<file path="src/rtl/quad_lock_pkg.sv">
// Shared types and helpers for the quad-key code lock.
package quad_lock_pkg;

    typedef enum logic [1:0] {
        IDLE    = 2'd0,
        ENTRY   = 2'd1,
        OPEN    = 2'd2,
        LOCKOUT = 2'd3
    } lock_state_t;

    localparam int DIGIT_W    = 2;
    // Widest packed code supported (8 digits of DIGIT_W bits).
    localparam int CODE_MAX_W = 16;

    // Digit idx of a packed code; digit 0 sits in the low bits and is entered first.
    function automatic logic [DIGIT_W-1:0] code_digit(input logic [CODE_MAX_W-1:0] code,
                                                      input logic [2:0]            idx);
        return code[DIGIT_W*idx +: DIGIT_W];
    endfunction

endpackage

</file>
<file path="src/rtl/lock_timer.sv">
// Saturating cycle timer with synchronous clear and a compare against a runtime limit.
module lock_timer
#(
    parameter int TMR_W = 24
) (
    input  logic             sysclk,
    input  logic             reset,
    input  logic             clear,
    input  logic             enable,
    input  logic [TMR_W-1:0] limit,
    output logic [TMR_W-1:0] count,
    output logic             hit
);

    // Count up while enabled, stick at all-ones, clear wins over counting.
    always_ff @(posedge sysclk or negedge reset) begin
        if (!reset) begin
            count <= '0;
        end else if (clear) begin
            count <= '0;
        end else if (enable && (count != '1)) begin
            count <= count + 1'b1;
        end
    end

    assign hit = (count == limit);

endmodule

</file>
<file path="src/rtl/quad_code_lock.sv">
// Code lock fed by four debounced key pulses: digit sequence match, unlock hold,
// fail counting with lockout, and inter-key timeout.
module quad_code_lock
    import quad_lock_pkg::*;
#(
    parameter int                  CODE_LEN    = 4,
    parameter logic [2*CODE_LEN-1:0] CODE      = 8'b11_10_01_00,
    parameter int                  TMR_W       = 24,
    parameter logic [TMR_W-1:0]    TIMEOUT_CYC = 24'd5_000_000,
    parameter logic [TMR_W-1:0]    OPEN_CYC    = 24'd10_000_000,
    parameter logic [TMR_W-1:0]    LOCK_CYC    = 24'd15_000_000,
    parameter int                  MAX_FAIL    = 3
) (
    input  logic       sysclk,
    input  logic       reset,
    input  logic       X0_deb,
    input  logic       X1_deb,
    input  logic       X2_deb,
    input  logic       X3_deb,
    output logic       unlocked,
    output logic       locked_out,
    output logic       fail_pulse,
    output logic       timeout_pulse,
    output logic [2:0] digit_cnt,
    output logic [2:0] fail_cnt
);

    localparam logic [CODE_MAX_W-1:0] CODE_EXT = CODE_MAX_W'(CODE);
    localparam logic [3:0]            LEN4     = 4'(CODE_LEN);
    localparam logic [2:0]            MAXF     = 3'(MAX_FAIL);

    lock_state_t      state, state_nxt;
    logic [2:0]       digit_nxt, fail_nxt, fail_inc, base_cnt;
    logic             mismatch, mm_nxt, base_mm, entry_mm;
    logic [3:0]       entry_len;
    logic             fail_p_nxt, to_p_nxt;
    logic [3:0]       keys;
    logic             key_ev;
    logic [1:0]       key_val;
    logic             tmr_clear, tmr_en, tmr_eq, tmr_hit;
    logic [TMR_W-1:0] tmr_cnt, tmr_limit;

    assign keys = {X3_deb, X2_deb, X1_deb, X0_deb};

    // A key event is exactly one key high; anything else is treated as no key.
    always_comb begin
        key_ev  = 1'b1;
        key_val = 2'd0;
        case (keys)
            4'b0001: key_val = 2'd0;
            4'b0010: key_val = 2'd1;
            4'b0100: key_val = 2'd2;
            4'b1000: key_val = 2'd3;
            default: key_ev  = 1'b0;
        endcase
    end

    // Per-state expiry limit for the shared timer.
    always_comb begin
        tmr_limit = '1;
        case (state)
            ENTRY:   tmr_limit = TIMEOUT_CYC - 1'b1;
            OPEN:    tmr_limit = OPEN_CYC - 1'b1;
            LOCKOUT: tmr_limit = LOCK_CYC - 1'b1;
            default: tmr_limit = '1;
        endcase
    end

    // Overshoot is treated as expired too, so a stale count can never skip the limit.
    assign tmr_hit   = tmr_eq || (tmr_cnt > tmr_limit);
    // Restart on every state change and on each accepted digit; idle needs no timing.
    assign tmr_clear = (state_nxt != state) || ((state == ENTRY) && key_ev);
    assign tmr_en    = (state != IDLE);

    lock_timer #(.TMR_W(TMR_W)) u_timer (
        .sysclk (sysclk),
        .reset  (reset),
        .clear  (tmr_clear),
        .enable (tmr_en),
        .limit  (tmr_limit),
        .count  (tmr_cnt),
        .hit    (tmr_eq)
    );

    // Next-state, digit/fail bookkeeping and pulse generation.
    always_comb begin
        state_nxt  = state;
        digit_nxt  = digit_cnt;
        fail_nxt   = fail_cnt;
        mm_nxt     = mismatch;
        fail_p_nxt = 1'b0;
        to_p_nxt   = 1'b0;
        fail_inc   = fail_cnt + 3'd1;
        // A fresh entry from IDLE starts with no digits and a clean mismatch flag.
        base_cnt   = (state == IDLE) ? 3'd0 : digit_cnt;
        base_mm    = (state == IDLE) ? 1'b0 : mismatch;
        entry_mm   = base_mm | (key_val != code_digit(CODE_EXT, base_cnt));
        entry_len  = {1'b0, base_cnt} + 4'd1;

        case (state)
            IDLE, ENTRY: begin
                if (key_ev) begin
                    if (entry_len == LEN4) begin
                        digit_nxt = 3'd0;
                        mm_nxt    = 1'b0;
                        if (!entry_mm) begin
                            state_nxt = OPEN;
                            fail_nxt  = 3'd0;
                        end else begin
                            fail_p_nxt = 1'b1;
                            fail_nxt   = fail_inc;
                            state_nxt  = (fail_inc == MAXF) ? LOCKOUT : IDLE;
                        end
                    end else begin
                        digit_nxt = entry_len[2:0];
                        mm_nxt    = entry_mm;
                        state_nxt = ENTRY;
                    end
                end else if ((state == ENTRY) && tmr_hit) begin
                    to_p_nxt  = 1'b1;
                    state_nxt = IDLE;
                    digit_nxt = 3'd0;
                    mm_nxt    = 1'b0;
                end
            end
            OPEN: begin
                // Any key relocks and is swallowed.
                if (key_ev || tmr_hit) state_nxt = IDLE;
            end
            LOCKOUT: begin
                if (tmr_hit) begin
                    state_nxt = IDLE;
                    fail_nxt  = 3'd0;
                end
            end
            default: state_nxt = IDLE;
        endcase
    end

    // State and registered outputs.
    always_ff @(posedge sysclk or negedge reset) begin
        if (!reset) begin
            state         <= IDLE;
            digit_cnt     <= 3'd0;
            fail_cnt      <= 3'd0;
            mismatch      <= 1'b0;
            fail_pulse    <= 1'b0;
            timeout_pulse <= 1'b0;
            unlocked      <= 1'b0;
            locked_out    <= 1'b0;
        end else begin
            state         <= state_nxt;
            digit_cnt     <= digit_nxt;
            fail_cnt      <= fail_nxt;
            mismatch      <= mm_nxt;
            fail_pulse    <= fail_p_nxt;
            timeout_pulse <= to_p_nxt;
            unlocked      <= (state_nxt == OPEN);
            locked_out    <= (state_nxt == LOCKOUT);
        end
    end

endmodule

</file>
<file path="config.mk">
export PLATFORM = asap7
export DESIGN_NAME = quad_code_lock
export DESIGN_NICKNAME = d
export VERILOG_FILES = /design/src/rtl/quad_lock_pkg.sv /design/src/rtl/lock_timer.sv /design/src/rtl/quad_code_lock.sv
export SDC_FILE = /design/constraint.sdc
export NUM_CORES = 1
export LEC_CHECK = 0
export ABC_AREA = 0
export ABC_CLOCK_PERIOD_IN_PS = 580
export BUFFER_PORTS_ARGS = -buffer_cell BUFx4_ASAP7_75t_R
export CORE_UTILIZATION = 25
export CORNER = BC
export DETAILED_ROUTE_END_ITERATION = 7
export PLACE_DENSITY_LB_ADDON = 0.05
export REMOVE_ABC_BUFFERS = 1
export SLEW_MARGIN = 20
export SYNTH_ARGS = -nofsm -noshare
export SYNTH_HDL_FRONTEND = slang
export SYNTH_SLANG_ARGS = --single-unit
</file>
<file path="constraint.sdc">
# times in ps, capacitances in fF
create_clock -name sysclk -period 580 [get_ports sysclk]
set_clock_uncertainty 10 [all_clocks]
set_input_delay 116 -clock sysclk [delete_from_list [all_inputs] [get_ports sysclk]]
set_output_delay 116 -clock sysclk [all_outputs]
set_load 2 [all_outputs]
</file>
* Yosys cells after proc, flatten, opt, wreduce, memory -nomap -nowiden
Cells that the tools add are included.
Widths: inputs -> output; s select.
** Storage, ports and cells
- Output and inout port bits :: 10
- Input port bits :: 6
- Logic and storage cells :: 81
- Bits in registers :: 37
** Cells by class
- Equality and inequality tests :: 18
- Reductions and logical operators :: 15
- Order comparisons :: 1
- Shift-type cells :: 1
- Bitwise logic cells :: 1
- Mux-type cells :: 33
- Add/subtract/negate cells :: 3
** Operators by type and width (count)
- $pmux 24 s3 :: 1
- $mux 24 :: 2
- $add 24x1->24 const B :: 1
- $eq 24x24->1 :: 1
- $gt 24x24->1 :: 1
- $mux 3 :: 8
- $ne 24x24->1 const B :: 1
- $shiftx 16x5->2 const A :: 1
- $mux 2 :: 7
- $mux 1 :: 12
- $pmux 2 s3 :: 2
- $eq 2x2->1 const B :: 4
- $eq 4x3->1 const B :: 2
- $reduce_bool 2->1 :: 4
- $ne 2x2->1 const B :: 3
- $pmux 3 s2 :: 1
- $add 3x1->4 const B :: 1
- $eq 4x1->1 const B :: 1
- $eq 4x2->1 const B :: 1
- $eq 4x4->1 const B :: 1
- $ne 2x2->1 :: 2
- $reduce_and 4->1 :: 1
- $reduce_or 4->1 :: 1
- $add 3x1->3 const B :: 1
- 8 further kinds :: 12

* Logic depth before layout (Yosys ltp)
Gate-level depths: netlist of run 1.
- Word-level depth :: 12
- Gate-level depth with buffers :: 11
- Gate-level depth less buffers :: 8

* Hierarchy
Synthesis of run 1 repeated with hierarchy kept, for this count alone.
** Unflattened totals
- Cell total of the unflattened synthesis :: 349
- Area, all modules :: 44.804 µm²
** Modules (own cells, without submodules)
- lock_timer :: area each 25.296 µm², cells each 178, seq. area each 9.098 µm², times used 1
- quad_code_lock :: area each 19.508 µm², cells each 171, seq. area each 4.928 µm², times used 1

* Least setup slack after synthesis of run 1
OpenSTA, ideal clock, no wires.
- Path kind :: input to register
- From :: in X3_deb
- To :: reg u_timer.count[23]
- Data required time :: 565.0 ps
- Cell stages on the path :: 8
- Library setup time :: 5.0 ps
- Arrival time :: 301.4 ps
- Slack :: 263.6 ps
- Path buffers :: 1
- Cell sequence :: XNOR2x2 -> OR3x1 -> NAND3x1 -> INVx1 -> OA211x2 -> AO221x2 -> BUFx6f -> AND2x2
** Between the ends
- Word-level cells in the longest chain between the ends :: 11
- Elaborated cells on any way between the ends :: 20
- Classes of those cells :: eq/ne: 6; mux: 8; bitwise: 1; reduce/logical: 5
** Ends and longest elaborated chain
- from (decl) :: line quad_code_lock.sv:19 : input logic X3_deb,
- $eq 4x4->1 (tied with other cells) :: line quad_code_lock.sv:49 : case (keys)
- $pmux 2 s3 :: line quad_code_lock.sv:49
- $ne 2x2->1 :: line quad_code_lock.sv:97 : entry_mm = base_mm | (key_val != code_digit(CODE_EXT, base_cnt));
- $or 1x1->1 :: line quad_code_lock.sv:97
- $mux 2 :: line quad_code_lock.sv:106 : if (!entry_mm) begin
- $mux 2 :: line quad_code_lock.sv:103 : if (entry_len == LEN4) begin
- $mux 2 :: line quad_code_lock.sv:102 : if (key_ev) begin
- $pmux 2 s3 :: line quad_code_lock.sv:100 : case (state)
- $ne 2x2->1 :: line quad_code_lock.sv:72 : assign tmr_clear = (state_nxt != state) || ((state == ENTRY) && key_ev);
- $logic_or 1x1->1 (*) :: line quad_code_lock.sv:72
- $mux 24 / $reduce_bool 2->1 (equally long branches)
- to (signal assigned) :: line lock_timer.sv:22 : count <= count + 1'b1;
- to (decl) :: line lock_timer.sv:11 : output logic [TMR_W-1:0] count,
Every way passes the cells marked *; elsewhere a longest branch is shown, timed or not.
A chain may end at the register's enable or synchronous reset.

* Worst setup path after layout of run 1
- From :: reg state[0]
- To :: reg u_timer.count[18]
** Between the ends
- Word-level cells in the longest chain between the ends :: 12
- Elaborated cells on any way between the ends :: 32
- Classes of those cells :: add/sub: 1; order compare: 1; eq/ne: 7; shift: 1; mux: 11; bitwise: 1; reduce/logical: 10
** Ends and longest elaborated chain
- from (decl) :: line quad_code_lock.sv:32 : lock_state_t state, state_nxt;
- from (signal assigned) :: line quad_code_lock.sv:152 : state <= state_nxt;
- branches (longest 12 deep; another with $gt 24x24->1)
Several ways; the timed one is not identified.

==> flow_summary.toml, run 1 <==
[status]
status = "completed"

[finish]
diodes = 0
final_core_utilization = 0.291
final_nets = 343
finalInstanceArea_um2 = 43.9
area_delta_synth_final_pct = 12.7
layout_common_cells = "DFFASRHQNx1 (37), TIEHIx1 (37), INVx1 (33)"
fill_cells = 696
layoutNonFillerInstCount = 428
drive_above_1_share = 0.287

[synth]
syn_area_per_cell_um2 = 0.132
async_flop_share = 1.00
synth_top_area_cell = "DFFASRHQNx1"
synth_top_area_share = 0.360
ys_seq_area_frac = 0.360
yosys_warnings = 1
synth_area_um2 = 38.9
yosysUniqueCellTypes = 31
synth_flop_cell = "DFFASRHQNx1"
synth_seq_cells = 37
syn_inst = 296
yosys-top-cells-area = "DFFASRHQNx1 (36%), AND3x1 (5.6%), OR3x1 (5.4%), NAND2x1 (4.0%), OA21x2 (3.9%)"

[worst_setup_path]
crit_arrival_ps = 429
cpPeakStageDelay_ps = 93
worstSetupEndpointType = "flop"
crit_type = "flop to flop"
cp_max_fo = 24
crit_slowest_cell = "DFFASRHQNx1"
crit_family = "compound AO/OA/AOI/OAI gates"
worstPathRequired_ps = 609
worst-path-buf-inv = 1
worstPathCellList = "INVx1, OA211x2, OA21x2, OA222x2, AOI211x1, OA21x2, AO221x2, OA211x2"
timing.rr.start = "state[0]"
startpoint = "state[0]"
start_kind = "flop"

[power_and_ir_drop]
ir_drop_uv = 1620
p_leak_uw = 0.0237
power_density_nw_per_um2 = 7920

[cts]
htreeDepth = 2
cts_inserted_buffers = 5
cts_setup_buffers = 0
clk_pin_slew_ps = 17
cts.sinks = 37
cts_tree = "built"
clk_latency_ps = 43
clockBufferDepth = 2
cts-hold-fix-buffers = 0
clockRootBuffer = "BUFx4"
ctsResizeCount = 0

[routing]
detail_route.first_pass.iterations = 3
post_drt_wl_per_cell_um = 1.88
vias_per_cell = 6.29
postRouteAntennaNets = 0
drc = 0
num_vias = 2692
drtIter0Drc = 25
drt-total-wl_um = 803

[timing]
final.setup.tns_ps = 0
worst_slew_pin_slew_ps = 130
post-route-period-util = 0.690
slew_headroom = 0.593
final_hold_viol_count = 0
min_period_ps = 400
hold-worst-slack_ps = 38.4
max_freq_mhz = 2500
setup_viol = 0
slew_viol_final = 0
rsz0062_at_grt = "false"

[placement]
dp_hpwl_um = 565
io_buffers = 15
place_area_um2 = 43.1
gp_congestion = 0.525
place_inst = 420

[worst_hold_path]
min_path_type = "flop to flop"
min-delay-start = "mismatch"

[floorplanning]
die-area_um2 = 210
rows = 45
die_h_um = 14.5
initial_core_util = 0.258
die_w_um = 14.5
core_um2 = 151
io_pins = 16

[job]
cap_violations = 0

[global_route]
grt.total_usage = 0.0484
grt_max_degree = 38
grt_pass1_wl_um = 1270
overflow = 0
grt_pass1_vias = 2430
worst paths after layout:
| check | to | slack (ps) | cells after the start |
|---|---|---|---|
| min in group asynchronous | digit_cnt[2] | 75 | 1 |
| max in group asynchronous | u_timer.count[5] | 468 | 1 |
| worst max-delay path | u_timer.count[18] | 180 | 8 |
| worst min register to register | mismatch | 38 | 2 |
| worst min-delay path | mismatch | 38 | 2 |
| worst max register to register | u_timer.count[18] | 180 | 8 |
sequential cells by signal (all words and copies together), names as in the netlist, 2 cells and up:
name / count
digit_cnt: 3
state: 2
fail_cnt: 3
u_timer.count: 24
stage by stage:
stage / setup slack, ps / total power [uW]
global placement: 186 / 286
detailed placement: 181 / 286
CTS: 178 / 352
global route: 163 / 365
floorplan: 217 / 246
finish: 180 / 347
worst reg2reg max path, stage by stage, from the launching register on:
cell	delay, ps
DFFASRHQNx1	93
INVx1	64
OA211x2	26
OA21x2	17
OA222x2	25
AOI211x1	20
OA21x2	30
AO221x2	58
OA211x2	53
per-layer routing:
metal,vias to the layer above,GRT usage,wire [um]
M7,-,0,0
M6,0,0,0
M4,15,0.0140,39
M2,1529,0.119,372
M1,1063,-,-
M5,0,0.0145,16
M3,85,0.0890,374
Yosys cell counts, drive strengths merged (3+ instances only):
| library cell | count |
|---|---|
| NAND2 | 18 |
| BUF | 18 |
| OR3 | 24 |
| INV | 33 |
| XNOR2 | 8 |
| XOR2 | 6 |
| AND3 | 25 |
| AO21 | 15 |
| OA211 | 6 |
| OAI21 | 8 |
| OR4 | 13 |
| AND4 | 3 |
| DFFASRHQN | 37 |
| AND2 | 24 |
| OR5 | 4 |
| OR2 | 10 |
| AO32 | 5 |
| NOR2 | 10 |
| AOI21 | 3 |
| OA21 | 15 |
kinds of logic (layout without fill, tap and decap cells):
| group | Yosys count | after routing | synth area share |
|---|---|---|---|
| and+or+nand+nor | 135 | 135 | 0.333 |
| buffers and inverters | 51 | 57 | 0.0805 |
| DFF | 37 | 37 | 0.360 |
| xor gates and xnor gates | 14 | 14 | 0.0577 |
| other | 1 | 37 | 0.00112 |
| AOI/OAI and AO/OA | 58 | 58 | 0.167 |
report_power, final:
group          internal (uW)  leakage, uW  switching (uW)  total [uW]
combinational           74.0       0.0192            88.6         163
clock                   31.5     0.000625            34.0        65.5
sequential              91.4      0.00390            27.9         119
final cells by class:
class,count,area (um2),area share
tap,90,2.62,0.0598
clock buffer,7,0.758,0.0173
multi-input combinational,207,21.7,0.495
inverter,33,1.44,0.0329
clock inverter,1,0.0729,0.00166
tie,37,1.62,0.0369
timing repair buffer,16,1.62,0.0369
sequential,37,14.0,0.320
Note: power is estimated with default switching activity, not from simulation.
==> run 2, diff against run 1 <==
ABC_CLOCK_PERIOD_IN_PS = 410   (was 580)
clock period = 410 ps   (was 580 ps; I/O delays follow)
==> flow_summary.toml, run 2 (same netlist as run 1, synthesis figures left out) <==
[status]
status = "completed"

[timing]
slew_headroom = 0.764
hold-worst-slack_ps = 38.7
post-route-period-util = 0.837
worst_slack_ps = 66.8
final_hold_viol_count = 0
final.setup.tns_ps = 0
max_freq_mhz = 2910
setup_viol = 0
worst_slew_pin_slew_ps = 75.6
slew_viol_final = 0
rsz0062_at_grt = "false"
min_period_ps = 343

[worst_setup_path]
start_kind = "flop"
cp_max_fo = 17
worstPathCellList = "BUFx3, NAND2x1, OR5x1, OA21x2, AND2x2, OA222x2, OA21x2, AO221x2, BUFx3, AND3x1"
crit_type = "flop to flop"
crit_slowest_cell = "DFFASRHQNx1"
cpPeakStageDelay_ps = 63
worstSetupEndpointType = "flop"
worstPathRequired_ps = 431
crit_arrival_ps = 364

[floorplanning]
die-area_um2 = 210
die_h_um = 14.5
die_w_um = 14.5
io_pins = 16
core_um2 = 151
rows = 45
initial_core_util = 0.258

[cts]
clk_latency_ps = 43
clockBufferDepth = 2
htreeDepth = 2
cts_tree = "built"
clk_pin_slew_ps = 18
cts_setup_buffers = 0
ctsResizeCount = 0
cts-hold-fix-buffers = 0
cts_inserted_buffers = 5
cts.sinks = 37
clockRootBuffer = "BUFx4"

[finish]
final_nets = 347
largest_registers = "u_timer.count x24, digit_cnt x3, fail_cnt x3"
diodes = 0
area_delta_synth_final_pct = 13.6
fill_cells = 760
final_core_utilization = 0.293
regMostFlops = "u_timer.count"
drive_above_1_share = 0.293
layoutNonFillerInstCount = 431
largest_reg_flops = 24
layout_common_cells = "DFFASRHQNx1 (37), TIEHIx1 (37), INVx1 (33)"

[routing]
post_drt_wl_per_cell_um = 1.88
drc = 0
drt-total-wl_um = 809
postRouteAntennaNets = 0
detail_route.first_pass.iterations = 4
num_vias = 2700
dr_wl_m3_um = 395
drtIter0Drc = 59
vias_per_cell = 6.26
wl_m4_um = 33
routedLengthm2_um = 364

[power_and_ir_drop]
power_density_nw_per_um2 = 11400
combPwrFrac = 0.484
p_switching_uw = 215
p_int_uw = 288
power_frac_clock = 0.189
ir_drop_uv = 1470
p_sw_frac = 0.428
seqPwrFrac = 0.327
p_leak_uw = 0.0241

[placement]
gp_congestion = 0.532
preCtsSetupSlack_ps = 63.9
place_inst = 424
io_buffers = 15
dp_hpwl_um = 589

[global_route]
grt.total_usage = 0.0496
grt_pass1_wl_um = 1300
grt_max_degree = 38
overflow = 0
grt_pass1_vias = 2445

[job]
cap_violations = 0

[worst_hold_path]
min_path_type = "flop to flop"
-- run 2: changes by cell type in the layout (fill, tap and decap cells not counted), sizes merged --
cell  before  now
BUF       23   26
-- run 2: power groups by stage --
stage,sequential [uW],combinational [uW],clock (uW)
2_1_floorplan,175,173,0
3_3_place_gp,168,248,0
3_5_place_dp,168,247,0
4_1_cts,165,248,98.4
5_1_grt,167,258,103
6_report,164,243,95.1
-- run 2: metrics by stage --
stage / instance area (um2) / total power [uW]
after detailed placement: 43.4 / 415
final: 44.2 / 502
after CTS: 44.2 / 511
after global placement: 43.4 / 415
after floorplan: 38.8 / 349
after global routing: 44.2 / 529
-- run 2: cell type report --
cell class,count,area [um2],area share
Inverter,33,1.44,0.0326
Tie cell,37,1.62,0.0366
Clock inverter,1,0.0729,0.00165
Clock buffer,6,0.744,0.0168
Tap cell,90,2.62,0.0593
Timing Repair Buffer,20,1.97,0.0445
Multi-Input combinational cell,207,21.7,0.491
Sequential cell,37,14.0,0.317
-- run 2: worst max-delay path, delay by kind of cell, from the launching register on --
kind / cells / cell delay, ps
compound gates: 4 / 114
buf+inv: 2 / 58
flops: 1 / 63
simple gates: 4 / 76
-- run 2: final timing paths --
check / startpoint / endpoint / slack (ps) / depth (start not counted)
min: mismatch / mismatch / 39 / 2
max: state[1] / u_timer.count[11] / 67 / 10
min reg2reg: mismatch / mismatch / 39 / 2
max reg2reg: state[1] / u_timer.count[11] / 67 / 10
max in group asynchronous: reset / u_timer.count[4] / 332 / 1
min in group asynchronous: reset / u_timer.count[23] / 41 / 1
-- run 2: routing by layer --
layer  vias up  GRT usage  part of all wire
M1        1070          -                 -
M2        1532      0.115              0.45
M3          82     0.0970              0.49
M4          16     0.0162             0.041
M5           0     0.0128             0.020
M6           0          0                 0
M7           -          0                 0
==> run 3, diff against run 2 <==
ABC_CLOCK_PERIOD_IN_PS = 334   (was 410)
clock period = 334 ps   (was 410 ps; I/O delays follow)
==> flow_summary.toml, run 3 (same netlist as run 1, synthesis figures left out) <==
[power_and_ir_drop]
p_switching_uw = 269
power_density_nw_per_um2 = 14100
seqPwrFrac = 0.307
p_leak_uw = 0.0245
p_int_uw = 357
combPwrFrac = 0.508
power_uw = 627
ir_drop_uv = 2370
power_frac_clock = 0.185
p_sw_frac = 0.430

[finish]
area_delta_synth_final_pct = 14.6
diodes = 0
layoutNonFillerInstCount = 434
final_nets = 349
fill_cells = 735
largest_reg_flops = 24
layout_common_cells = "DFFASRHQNx1 (37), TIEHIx1 (37), INVx1 (33)"
regMostFlops = "u_timer.count"
largest_registers = "u_timer.count x24, digit_cnt x3, fail_cnt x3"
drive_above_1_share = 0.299

[floorplanning]
die-area_um2 = 210
rows = 45
initial_core_util = 0.258
core_um2 = 151
die_w_um = 14.5
io_pins = 16
die_h_um = 14.5

[placement]
gp_congestion = 0.519
place_inst = 426
io_buffers = 15
dp_hpwl_um = 568

[cts]
clk_latency_ps = 43
cts_inserted_buffers = 5
clockRootBuffer = "BUFx4"
htreeDepth = 2
ctsResizeCount = 0
cts_setup_buffers = 0
clockBufferDepth = 2
cts.sinks = 37
cts_tree = "built"
clk_pin_slew_ps = 18
cts-hold-fix-buffers = 0

[routing]
drtIter0Drc = 64
drc = 0
drt-total-wl_um = 788
post_drt_wl_per_cell_um = 1.82
vias_per_cell = 6.37
postRouteAntennaNets = 0
detail_route.first_pass.iterations = 2
num_vias = 2764

[status]
status = "completed"

[worst_setup_path]
cp_max_fo = 15
crit_arrival_ps = 335
start_kind = "flop"
ff2ff_setup_slack_ps = 29
crit_type = "flop to flop"
worstSetupEndpointType = "flop"
worstPathRequired_ps = 364
r2r_cells = 9

[timing]
final_hold_viol_count = 0
max_freq_mhz = 3280
slew_headroom = 0.761
slew_viol_final = 0
min_period_ps = 305
setup_viol = 0
rsz0062_at_grt = "false"
worst_slew_pin_slew_ps = 76.3
post-route-period-util = 0.912

[job]
cap_violations = 0

[global_route]
grt_max_degree = 38
grt.total_usage = 0.0483
overflow = 0
grt_pass1_wl_um = 1270
grt_pass1_vias = 2535

[worst_hold_path]
min_path_type = "input port to async pin"
-- run 3: metrics by stage --
| stage | hold WS (ps) | cell area, um2 | setup TNS [ps] | setup WS, ps | utilization |
|---|---|---|---|---|---|
| floorplan | 36.8 | 38.8 | -332 | -29.2 | - |
| global placement | 38.9 | 43.8 | 0 | 29.2 | 0.290 |
| detailed placement | 38.0 | 43.8 | 0 | 26.8 | 0.290 |
| CTS | 23.6 | 44.6 | 0 | 27.0 | 0.296 |
| global route | 21.6 | 44.6 | 0 | 18.0 | 0.296 |
| finish | 22.6 | 44.6 | 0 | 29.2 | 0.296 |
-- run 3: metal layers --
layer	track usage	up-vias	routed length, um
M7	0	-	0
M6	0	0	0
M5	0.0132	0	17
M4	0.0168	12	39
M3	0.0947	83	385
M2	0.110	1594	345
M1	-	1075	-
-- run 3: power groups by stage --
stage / registers, uW / logic [uW] / clock network [uW]
finish: 192 / 318 / 116
global route: 195 / 337 / 127
CTS: 192 / 323 / 122
detailed placement: 196 / 322 / 0
global placement: 196 / 324 / 0
floorplan: 215 / 212 / 0
-- run 3: final cells by class --
| type | count | area, um2 | area share |
|---|---|---|---|
| clock buffer | 6 | 0.685 | 0.0154 |
| clock inverter | 2 | 0.160 | 0.00360 |
| inverter | 33 | 1.44 | 0.0324 |
| multi-input combinational | 207 | 21.7 | 0.487 |
| sequential | 37 | 14.0 | 0.314 |
| tap | 90 | 2.62 | 0.0588 |
| tie | 37 | 1.62 | 0.0363 |
| timing repair buffer | 22 | 2.32 | 0.0520 |
-- run 3: critical path, stage by stage, from the launching register on --
cell,delay (ps)
DFFASRHQNx1,47
INVx1,38
AO21x1,21
AND4x1,22
OA222x2,26
AOI211x1,21
OA21x2,30
AO221x2,38
BUFx6f,22
AND2x2,19
-- run 3: path summary, 6_finish.rpt --
path | startpoint | to
worst max register to register | state[1] | u_timer.count[5]
worst min register to register | mismatch | mismatch
max in group asynchronous | reset | u_timer.count[5]
min in group sysclk | mismatch | mismatch
worst min-delay path | reset | digit_cnt[2]
worst max-delay path | state[1] | u_timer.count[5]
